--- src/rtl/keypad_scan_onehot.sv ---
// 4x4 keypad scanner: drives rows one at a time, assembles a 16-key frame,
// rejects multi-key frames and debounces across frames into a held one-hot word.
module keypad_scan_onehot #(
  parameter int unsigned CLK_DIV         = 1000,
  parameter int unsigned DEBOUNCE_FRAMES = 4
) (
  input  logic        clk,
  input  logic        rst_n,
  output logic [3:0]  row,
  input  logic [3:0]  col,
  output logic [15:0] onehot,
  output logic        key_valid,
  output logic        key_pulse
);

  localparam int unsigned DivW = $clog2(CLK_DIV);
  localparam int unsigned CntW = $clog2(DEBOUNCE_FRAMES + 1);
  localparam logic [DivW-1:0] DivLast = DivW'(CLK_DIV - 1);
  localparam logic [CntW-1:0] CntMax  = CntW'(DEBOUNCE_FRAMES);

  logic [3:0]      col_meta_q, col_sync_q;
  logic [DivW-1:0] div_q, div_d;
  logic [1:0]      row_idx_q, row_idx_d;
  logic [15:0]     frame_q, frame_d;
  logic            eval_q, eval_d;
  logic [15:0]     cand_q, cand_d;
  logic [CntW-1:0] cnt_q, cnt_d;
  logic [15:0]     onehot_q, onehot_d;
  logic            key_valid_q, key_valid_d;
  logic            key_pulse_q, key_pulse_d;
  logic            tick;
  logic            frame_ok;

  // Synchronizer idles at all-ones so nothing looks pressed out of reset.
  always_ff @(posedge clk or negedge rst_n) begin
    if (!rst_n) begin
      col_meta_q <= 4'hF;
      col_sync_q <= 4'hF;
    end else begin
      col_meta_q <= col;
      col_sync_q <= col_meta_q;
    end
  end

  assign tick = (div_q == DivLast);

  always_comb begin
    div_d     = tick ? '0 : div_q + 1'b1;
    row_idx_d = row_idx_q;
    frame_d   = frame_q;
    eval_d    = 1'b0;
    if (tick) begin
      frame_d[{row_idx_q, 2'b00} +: 4] = ~col_sync_q;
      row_idx_d = row_idx_q + 2'd1;
      eval_d    = (row_idx_q == 2'd3);
    end
  end

  assign row = ~(4'b0001 << row_idx_q);

  // Zero or a single set bit; anything else is multi-key or ghosting.
  assign frame_ok = ((frame_q & (frame_q - 16'd1)) == 16'd0);

  always_comb begin
    cand_d      = cand_q;
    cnt_d       = cnt_q;
    onehot_d    = onehot_q;
    key_valid_d = key_valid_q;
    key_pulse_d = 1'b0;
    if (eval_q) begin
      if (!frame_ok) begin
        cnt_d = '0;
      end else if (frame_q != cand_q) begin
        cand_d = frame_q;
        cnt_d  = CntW'(1);
      end else if (cnt_q != CntMax) begin
        cnt_d = cnt_q + 1'b1;
      end
      if (frame_ok && (cnt_d == CntMax) && (cand_d != onehot_q)) begin
        onehot_d    = cand_d;
        key_valid_d = |cand_d;
        key_pulse_d = |cand_d;
      end
    end
  end

  always_ff @(posedge clk or negedge rst_n) begin
    if (!rst_n) begin
      div_q       <= '0;
      row_idx_q   <= 2'd0;
      frame_q     <= '0;
      eval_q      <= 1'b0;
      cand_q      <= '0;
      cnt_q       <= '0;
      onehot_q    <= '0;
      key_valid_q <= 1'b0;
      key_pulse_q <= 1'b0;
    end else begin
      div_q       <= div_d;
      row_idx_q   <= row_idx_d;
      frame_q     <= frame_d;
      eval_q      <= eval_d;
      cand_q      <= cand_d;
      cnt_q       <= cnt_d;
      onehot_q    <= onehot_d;
      key_valid_q <= key_valid_d;
      key_pulse_q <= key_pulse_d;
    end
  end

  assign onehot    = onehot_q;
  assign key_valid = key_valid_q;
  assign key_pulse = key_pulse_q;

endmodule

--- config.mk ---
export PLATFORM = ihp-sg13g2
export DESIGN_NAME = keypad_scan_onehot
export DESIGN_NICKNAME = d
export VERILOG_FILES = /design/src/rtl/keypad_scan_onehot.sv
export SDC_FILE = /design/constraint.sdc
export NUM_CORES = 1
export LEC_CHECK = 0
export BUFFER_PORTS_ARGS = -buffer_cell sg13g2_buf_4
export CAP_MARGIN = 25
export CORE_MARGIN = 22
export CORE_UTILIZATION = 30
export CTS_CLUSTER_SIZE = 7
export DETAILED_ROUTE_END_ITERATION = 16
export PLACE_DENSITY = 0.49
export SKIP_CTS_REPAIR_TIMING = 1
export SLEW_MARGIN = 20
export SYNTH_ARGS = -nofsm -noshare
export SYNTH_HDL_FRONTEND = slang
export SYNTH_SLANG_ARGS = --single-unit
--- constraint.sdc ---
create_clock -name clk -period 3.6 [get_ports clk]
set_input_delay 0.54 -clock clk [delete_from_list [all_inputs] [get_ports clk]]
set_output_delay 0.54 -clock clk [all_outputs]
set_load 0.02 [all_outputs]
==> flow_metrics.tcl, run 1 <==
set metrics [dict create \
    status "finished with violations" \
    violations "max-fanout violations" \
    drv_cap 0 \
    slew_viol_final 0 \
    first_pass_iters 4 \
    tap-cell-count 0 \
    ff2ff_setup_slack_ns 1.14 \
    slowest_stage "nand4_1" \
    dp_hpwl_um 9460 \
    layout-drive-gt1-share_pct 11.5 \
    synth-simple-area-share_pct 13.0 \
    row_count 40 \
    syn_avg_cell_area_um2 20.0 \
    layout.nets 411 \
    via_count 2615 \
    max_stage_delay_ns 0.35 \
    p_leak_uw 0.993 \
    cts-htree-levels 4 \
    p_per_area_mw_per_mm2 254 \
    io_pins 28 \
    peakVddDrop_mv 4.61 \
    antenna_found_initial 0 \
    r2r_cells 11 \
    worstPathMaxFanout 8 \
    initial_core_util_pct 30.4 \
    wl_per_cell_um 29.9 \
    ys_types 27 \
    overflow 0 \
    fmax_mhz 407 \
    start_kind "flop" \
    grt_pass1_wl_um 19300 \
    netlist_area_mm2 0.00705 \
    period_minus_slack_ns 2.46 \
    setup_violations 0 \
    endpoint_kind "flop" \
    grt_use_total_pct 4.45 \
    syn2layout_area_growth_pct 15.8 \
    num_antenna_cells 0 \
    drv_fanout 1 \
    die_h_um 197 \
    ys_seq_area_share_pct 51.5 \
    cp.arrival_ns 2.63 \
    grt_pass1_vias 2802 \
    synth_comb_area_leader "multiplexers" \
    yosysWarnings 1 \
    worst-path-stages 11 \
    cts.path.max_buffers 2 \
    synth_compound_area_share_pct 4.37 \
    numCtsBuffers 17 \
    power.total_uw 2070 \
    drt_drc_violations_left 0 \
    clock_sinks 74 \
    cts_tree "built" \
    dr.first_iter.drc_count 83 \
    wl_um 12200 \
    place_congestion 0.509 \
    syn_inst 353 \
    antenna_left 0 \
    core_mm2 0.0232 \
    path_delay_family "simple AND/OR/NAND/NOR gates" \
    fin_util_pct 35.2 \
    path_class "flop to flop" \
    tightestPinTransition_ns 0.380 \
    root_buffer "buf_8" \
    min_path_cells 0 \
    grt_max_degree 17 \
    dieWidth_um 197 \
    vias_per_cell 6.39 \
    relSlewSlack_pct 84.9 \
    numPortBuffers 27 \
    crit_chain "buf_1 -> nor4_2 -> nand3_1 -> o21ai_1 -> nand4_1 -> buf_1 -> mux2_1 -> a22oi_1 -> a21o_1 -> buf_1 -> mux2_1" \
    crit_buf_inv 3 \
    clk_pin_slew_ns 0.03 \
    hold_viol_final 0 \
    tns_ns 0 \
    clk_latency_ns 0.29 \
    muxShareOfSynthArea_pct 16.0 \
    die_area_mm2 0.0389 \
    synthXorXnorAreaFrac_pct 10.1 \
    rsz0062_at_grt "false" \
    ys_ff_latch 74 \
    fin_worst_skew_ns 0.00381 \
    syn_nets 359 \
    hold_class "flop to flop" \
    fin_crit_sh_pct 68.2 \
    worstPathRequired_ns 3.77 \
    crit_top_cell "buf_1" \
]
[flip-flops by register name, summed over array words and instances (netlist names)]
register / flops
col_meta_q: 4
key_pulse: 1
col_sync_q: 4
row_idx_q: 2
key_valid: 1
frame_q: 16
eval_q: 1
onehot: 16
cnt_q: 3
div_q: 10
cand_q: 16
[cell usage in the layout, fill, tap and decap left out, types with 12 or more instances in the layout]
cell      count
buf_4        27
buf_16       16
inv_1        25
buf_1        27
nand4_1      13
xnor2_1      36
xor2_1       13
nand2_1      17
nor2_1       14
o21ai_1      14
dfrbpq_1     74
mux2_1       62
nand2b_1     12
[cells by family after synthesis]
group	Yosys count
compound gates	31
xor+xnor	49
buf+inv	40
flops	74
mux	62
simple gates	97
[metal layers]
metal	GRT usage, %	routed length, um	vias up
Metal3	7.70	5860	14
Metal2	10.4	6310	1212
Metal4	0	43	0
Metal1	-	-	1389
Metal5	0	0	-
[stage by stage]
stage               hold slack [ns]  setup WS [ns]  std cells  instance area, um2
global placement              0.185           1.28        386                7370
detailed placement            0.184           1.15        386                7370
CTS                           0.192           1.15        409                8160
floorplan                     0.184           1.77        353                7050
global route                  0.200          0.976        409                8160
finish                        0.192           1.14        409                8160
[Yosys cell counts]
master | count | share of area (%)
dfrbpq_1 | 74 | 51
mux2_1 | 62 | 16
xnor2_1 | 36 | 7.4
inv_1 | 19 | 1.5
nand2_1 | 17 | 1.8
nor2_1 | 14 | 1.4
o21ai_1 | 14 | 1.8
nand4_1 | 13 | 2.0
xor2_1 | 13 | 2.7
nand2b_1 | 12 | 1.5
buf_1 | 10 | 1.0
nor3_1 | 10 | 1.3
nand3_1 | 8 | 1.0
a21oi_1 | 7 | 0.90
nor4_1 | 7 | 1.1
or2_1 | 7 | 0.90
a22oi_1 | 6 | 0.92
buf_2 | 4 | 0.52
buf_4 | 4 | 0.82
a21o_1 | 3 | 0.54
nor2b_1 | 3 | 0.39
nor4_2 | 3 | 0.93
buf_8 | 2 | 0.67
or4_1 | 2 | 0.41
a221oi_1 | 1 | 0.21
buf_16 | 1 | 0.64
nand3b_1 | 1 | 0.18
[power breakdown]
| group | internal (uW) | switching (uW) | total [uW] |
|---|---|---|---|
| Combinational | 4.50 | 11.6 | 16.1 |
| Clock | 669 | 272 | 942 |
| Sequential | 1110 | 1.75 | 1110 |
[path summary, 6_finish.rpt]
kind                                    startpoint                 endpoint
min in group asynchronous                    rst_n     cnt_q[2]$_DFFE_PN0P_
max in group asynchronous                    rst_n      key_pulse$_DFF_PN0_
setup reg to reg            frame_q[2]$_DFFE_PN0P_   onehot[12]$_DFFE_PN0P_
hold reg to reg            col_meta_q[3]$_DFF_PN1_  col_sync_q[3]$_DFF_PN1_
hold / removal             col_meta_q[3]$_DFF_PN1_  col_sync_q[3]$_DFF_PN1_
setup / recovery            frame_q[2]$_DFFE_PN0P_   onehot[12]$_DFFE_PN0P_
[final cells by class]
| type | instances | area [um2] |
|---|---|---|
| fill | 1452 | 15000 |
| sequential | 74 | 3630 |
| multi-input combinational | 239 | 3060 |
| clock buffer | 17 | 749 |
| timing repair buffer | 54 | 588 |
| inverter | 19 | 103 |
| clock inverter | 6 | 32.7 |
Note: power is estimated with default switching activity, not from simulation.
==> run 2: changes to the inputs <==
- PLACE_DENSITY: 0.49 -> 0.51
- clock period: 3.6 -> 2.1 ns (I/O delays scaled with it)
==> flow_metrics.tcl, run 2 (same netlist as run 1, synthesis figures left out) <==
set metrics [dict create \
    worst-path-stages 11 \
    slowest_stage "or4_1" \
    grtUsagemetal2_pct 10.2 \
    min_path_cells 2 \
    endpoint_kind "flop" \
    timing.hold.ws_ns 0.140 \
    r2r_cells 11 \
    clk_latency_ns 0.29 \
    grt_pass1_wl_um 19200 \
    crit_buf_inv 3 \
    die_area_mm2 0.0389 \
    hold_viol_final 0 \
    antenna_left 0 \
    layout-drive-gt1-share_pct 12.6 \
    fmax_mhz 508 \
    worstPathMaxFanout 8 \
    drv_fanout 1 \
    die_h_um 197 \
    grt.busiest_layer "Metal2" \
    clock_sinks 74 \
    worstPathRequired_ns 2.27 \
    numCtsBuffers 17 \
    tightestPinTransition_ns 0.341 \
    grt_max_degree 17 \
    layout_commonest_cell "dfrbpq_1" \
    syn2layout_area_growth_pct 18.0 \
    hold_class "input port to flop" \
    p_leak_uw 0.985 \
    wl_um 12100 \
    start_kind "flop" \
    relSlewSlack_pct 86.4 \
    metal4WireLength_um 134 \
    root_buffer "buf_8" \
    period_minus_slack_ns 1.97 \
    wl_metal3_um 5930 \
    setup_violations 0 \
    clk_pin_slew_ns 0.03 \
    place_congestion 0.502 \
    path_class "flop to flop" \
    drt-metal2-wl_um 6010 \
    core_mm2 0.0232 \
    placed_area_mm2 0.00752 \
    vias_per_cell 6.19 \
    antenna_found_initial 0 \
    dp_hpwl_um 9380 \
    tap-cell-count 0 \
    cts.path.max_buffers 2 \
    max_stage_delay_ns 0.23 \
    cts-htree-levels 4 \
    via_count 2644 \
    path_delay_family "simple AND/OR/NAND/NOR gates" \
    dr.first_iter.drc_count 93 \
    grt_use_metal4_pct 0 \
    cp.arrival_ns 2.14 \
    row_count 40 \
    fin_crit_sh_pct 93.8 \
    grt_use_total_pct 4.44 \
    io_pins 28 \
    slew_viol_final 0 \
    place_inst 403 \
    initial_core_util_pct 30.4 \
    drt_drc_violations_left 0 \
    status "finished with violations" \
    cts_tree "built" \
    grt_use_metal3_pct 7.79 \
    grt_pass1_vias 2835 \
    design_area_mm2 0.00831 \
    crit_top_cell "buf_1" \
    numPortBuffers 27 \
    drv_cap 0 \
    dieWidth_um 197 \
    overflow 0 \
    most-common-layout-cells "dfrbpq_1 (74), mux2_1 (62), buf_1 (39)" \
    final_cell_count_no_fill 427 \
    layout.nets 429 \
    fin_worst_skew_ns 0.00474 \
    first_pass_iters 4 \
    p_per_area_mw_per_mm2 428 \
    num_antenna_cells 0 \
    violations "max-fanout violations" \
    peakVddDrop_mv 7.11 \
    crit_chain "buf_1 -> nor3_1 -> a221oi_1 -> nor3_1 -> nand4_1 -> buf_1 -> or4_1 -> a22oi_1 -> a21o_2 -> buf_1 -> mux2_1" \
    wl_per_cell_um 28.3 \
]
## run 2: changes by cell type in the layout (fill, tap and decap cells not counted), sizes merged
cell	before	now
buf	71	89
## run 2: cell type report
type | instances | area (um2)
fill | 1445 | 14800
sequential | 74 | 3630
multi-input combinational | 239 | 3060
clock buffer | 17 | 749
timing repair buffer | 72 | 744
inverter | 19 | 103
clock inverter | 6 | 32.7
## run 2: where the power goes
group          total [uW]  internal (uW)  switching [uW]
Clock                1620           1150             476
Combinational        28.6           8.92            19.6
Sequential           1910           1900            3.18
Total                3560           3060             499
## run 2: through the flow
stage / utilization (%) / total power [uW] / setup TNS, ns / worst slack (ns)
global placement: 32.5 / 1950 / 0 / 0.0711
finish: 35.9 / 3560 / 0 / 0.130
floorplan: - / 1920 / 0 / 0.269
detailed placement: 32.5 / 1950 / 0 / 0.0236
CTS: 35.9 / 3590 / 0 / 0.0155
global route: 35.9 / 3650 / -0.0376 / -0.0156
## run 2: per-layer routing
metal,up-vias,part of all wire (%)
Metal2,1198,50
Metal1,1424,-
Metal5,-,0
Metal4,0,1.1
Metal3,22,49
## run 2: path summary, 6_finish.rpt
path	startpoint	endpoint	slack, ns
min	col[1]	col_meta_q[1]$_DFF_PN1_	0.14
max	frame_q[2]$_DFFE_PN0P_	onehot[2]$_DFFE_PN0P_	0.13
min in group asynchronous	rst_n	div_q[8]$_DFF_PN0_	0.23
min reg2reg	col_meta_q[0]$_DFF_PN1_	col_sync_q[0]$_DFF_PN1_	0.19
max in group asynchronous	rst_n	onehot[5]$_DFFE_PN0P_	1.33
max reg2reg	frame_q[2]$_DFFE_PN0P_	onehot[2]$_DFFE_PN0P_	0.13
==> run 3: changes to the inputs <==
- BUFFER_PORTS_ARGS: -buffer_cell sg13g2_buf_4 -> default
- DONT_BUFFER_PORTS: default -> 1
- PLACE_DENSITY: 0.51 -> 0.49
==> flow_metrics.tcl, run 3 (same netlist as run 1, synthesis figures left out) <==
set metrics [dict create \
    fin_util_pct 34.1 \
    timing.hold.ws_ns 0.0698 \
    min_to "col_meta_q[1]$_DFF_PN1_" \
    min_path_cells 1 \
    hold_viol_final 0 \
    path_delay_family "buffers and inverters" \
    p_comb_share_pct 0 \
    clock_sinks 74 \
    layout.nets 398 \
    dp_hpwl_um 9060 \
    slew_viol_final 0 \
    start_kind "flop" \
    vias_per_cell 6.55 \
    grt_pass1_vias 2807 \
    slowest_stage "or4_1" \
    max_stage_delay_ns 0.22 \
    grt_max_degree 75 \
    pwr-share-clk_pct 46.1 \
    crit_top_cell "buf_1" \
    grt_pass1_wl_um 19300 \
    hold_class "input port to flop" \
    die_h_um 197 \
    place_congestion 0.506 \
    regToRegStartpoint "frame_q[0]$_DFFE_PN0P_" \
    p_leak_uw 0.999 \
    violations "max-fanout violations" \
    endpoint_kind "flop" \
    drt_drc_violations_left 0 \
    first_pass_iters 4 \
    r2r_cells 11 \
    cts_tree "built" \
    wl_per_cell_um 31.0 \
    worstPathRequired_ns 2.28 \
    num_antenna_cells 0 \
    setup_violations 0 \
    layout_commonest_cell "dfrbpq_1" \
    most-common-layout-cells "dfrbpq_1 (74), mux2_1 (62), buf_1 (37)" \
    place_ws_ns -0.133 \
    layout-drive-gt1-share_pct 6.57 \
    clk_latency_ns 0.30 \
    grt_use_total_pct 4.47 \
    dr.first_iter.drc_count 100 \
    antenna_left 0 \
    core_mm2 0.0232 \
    hp-start "col[1]" \
    cts.path.max_buffers 2 \
    die_area_mm2 0.0389 \
    path_class "flop to flop" \
    root_buffer "buf_8" \
    overflow 0 \
    io_pins 28 \
    status "finished with violations" \
    cts-htree-levels 4 \
    fin_crit_sh_pct 94.6 \
    crit_buf_inv 4 \
    fmax_mhz 504 \
    timing.rr.end "onehot[8]$_DFFE_PN0P_" \
    ff2ff_setup_slack_ns 0.11 \
    numPortBuffers 0 \
    drv_fanout 1 \
    seqPwrFrac_pct 53.9 \
    syn2layout_area_growth_pct 12.0 \
    row_count 40 \
    peakVddDrop_mv 3.45 \
    tightestPinTransition_ns 0.313 \
    finalWorstSetupSlack_ns 0.114 \
    relSlewSlack_pct 87.5 \
    p_sw_share_pct 13.7 \
    numCtsBuffers 17 \
    initial_core_util_pct 30.4 \
    dieWidth_um 197 \
    switchingPower_uw 485 \
    drv_cap 0 \
    crit_chain "buf_1 -> inv_1 -> a221oi_1 -> nor3_1 -> nand4_1 -> buf_1 -> or4_1 -> a22oi_1 -> a21o_2 -> buf_4 -> mux2_1" \
    power.internal_uw 3050 \
    tap-cell-count 0 \
    p_per_area_mw_per_mm2 448 \
    via_count 2592 \
    worstPathMaxFanout 8 \
    period_minus_slack_ns 1.99 \
    fin_worst_skew_ns 0.0116 \
    clk_pin_slew_ns 0.03 \
    antenna_found_initial 0 \
    wl_um 12300 \
    cp.arrival_ns 2.17 \
]
run 3: changes by cell type in the layout (fill, tap and decap cells not counted):
cell,previous run,this run
buf_2,5,2
buf_1,39,37
buf_4,27,2
nor3_2,0,1
buf_8,2,1
nor3_1,10,9
run 3: worst max-delay path by stage:
stage,start,to,slack [ns],cells after the start
2_1_floorplan,frame_q[1]$_DFFE_PN0P_,onehot[13]$_DFFE_PN0P_,0.27,12
3_5_place_dp,frame_q[2]$_DFFE_PN0P_,key_valid$_DFFE_PN0P_,-0.13,11
4_1_cts,frame_q[2]$_DFFE_PN0P_,key_valid$_DFFE_PN0P_,-0.15,11
6_report,frame_q[0]$_DFFE_PN0P_,onehot[8]$_DFFE_PN0P_,0.11,11
3_3_place_gp,frame_q[2]$_DFFE_PN0P_,onehot[7]$_DFFE_PN0P_,-0.01,11
5_1_grt,frame_q[0]$_DFFE_PN0P_,onehot[8]$_DFFE_PN0P_,-0.0005,11
run 3: power by group through the flow:
stage / Clock, uW / Combinational, uW / Sequential [uW]
after floorplan: 0 / 0.540 / 1920
after global placement: 0 / 0.760 / 1920
after detailed placement: 0 / 0.772 / 1920
after CTS: 1660 / 0.772 / 1900
after global routing: 1720 / 0.935 / 1900
final: 1630 / 0.680 / 1910
run 3: worst reg2reg max path, stage by stage, from the launching register on:
cell and delay, ns:
dfrbpq_1 0.18, buf_1 0.16, inv_1 0.12, a221oi_1 0.12
nor3_1 0.14, nand4_1 0.19, buf_1 0.13, or4_1 0.22
a22oi_1 0.10, a21o_2 0.19, buf_4 0.16, mux2_1 0.17
run 3: through the flow:
stage	setup TNS, ns	power (uW)	cells	instance area (um2)
after floorplan	0	1920	353	7050
after global placement	-0.0670	1920	372	7090
after detailed placement	-1.32	1920	372	7090
after CTS	-1.48	3560	395	7870
after global routing	-0.000543	3620	396	7890
final	0	3540	396	7890
run 3: metal layers:
metal,wire [um],track usage (%),vias up
Metal4,98,0,0
Metal2,6250,10.3,1214
Metal1,-,-,1357
Metal5,0,0,-
Metal3,5910,7.79,21
run 3: cell type report:
type	instances	area [um2]
Fill cell	1482	15300
Clock buffer	17	749
Multi-Input combinational cell	239	3070
Inverter	19	103
Sequential cell	74	3630
Timing Repair Buffer	41	316
Clock inverter	6	32.7
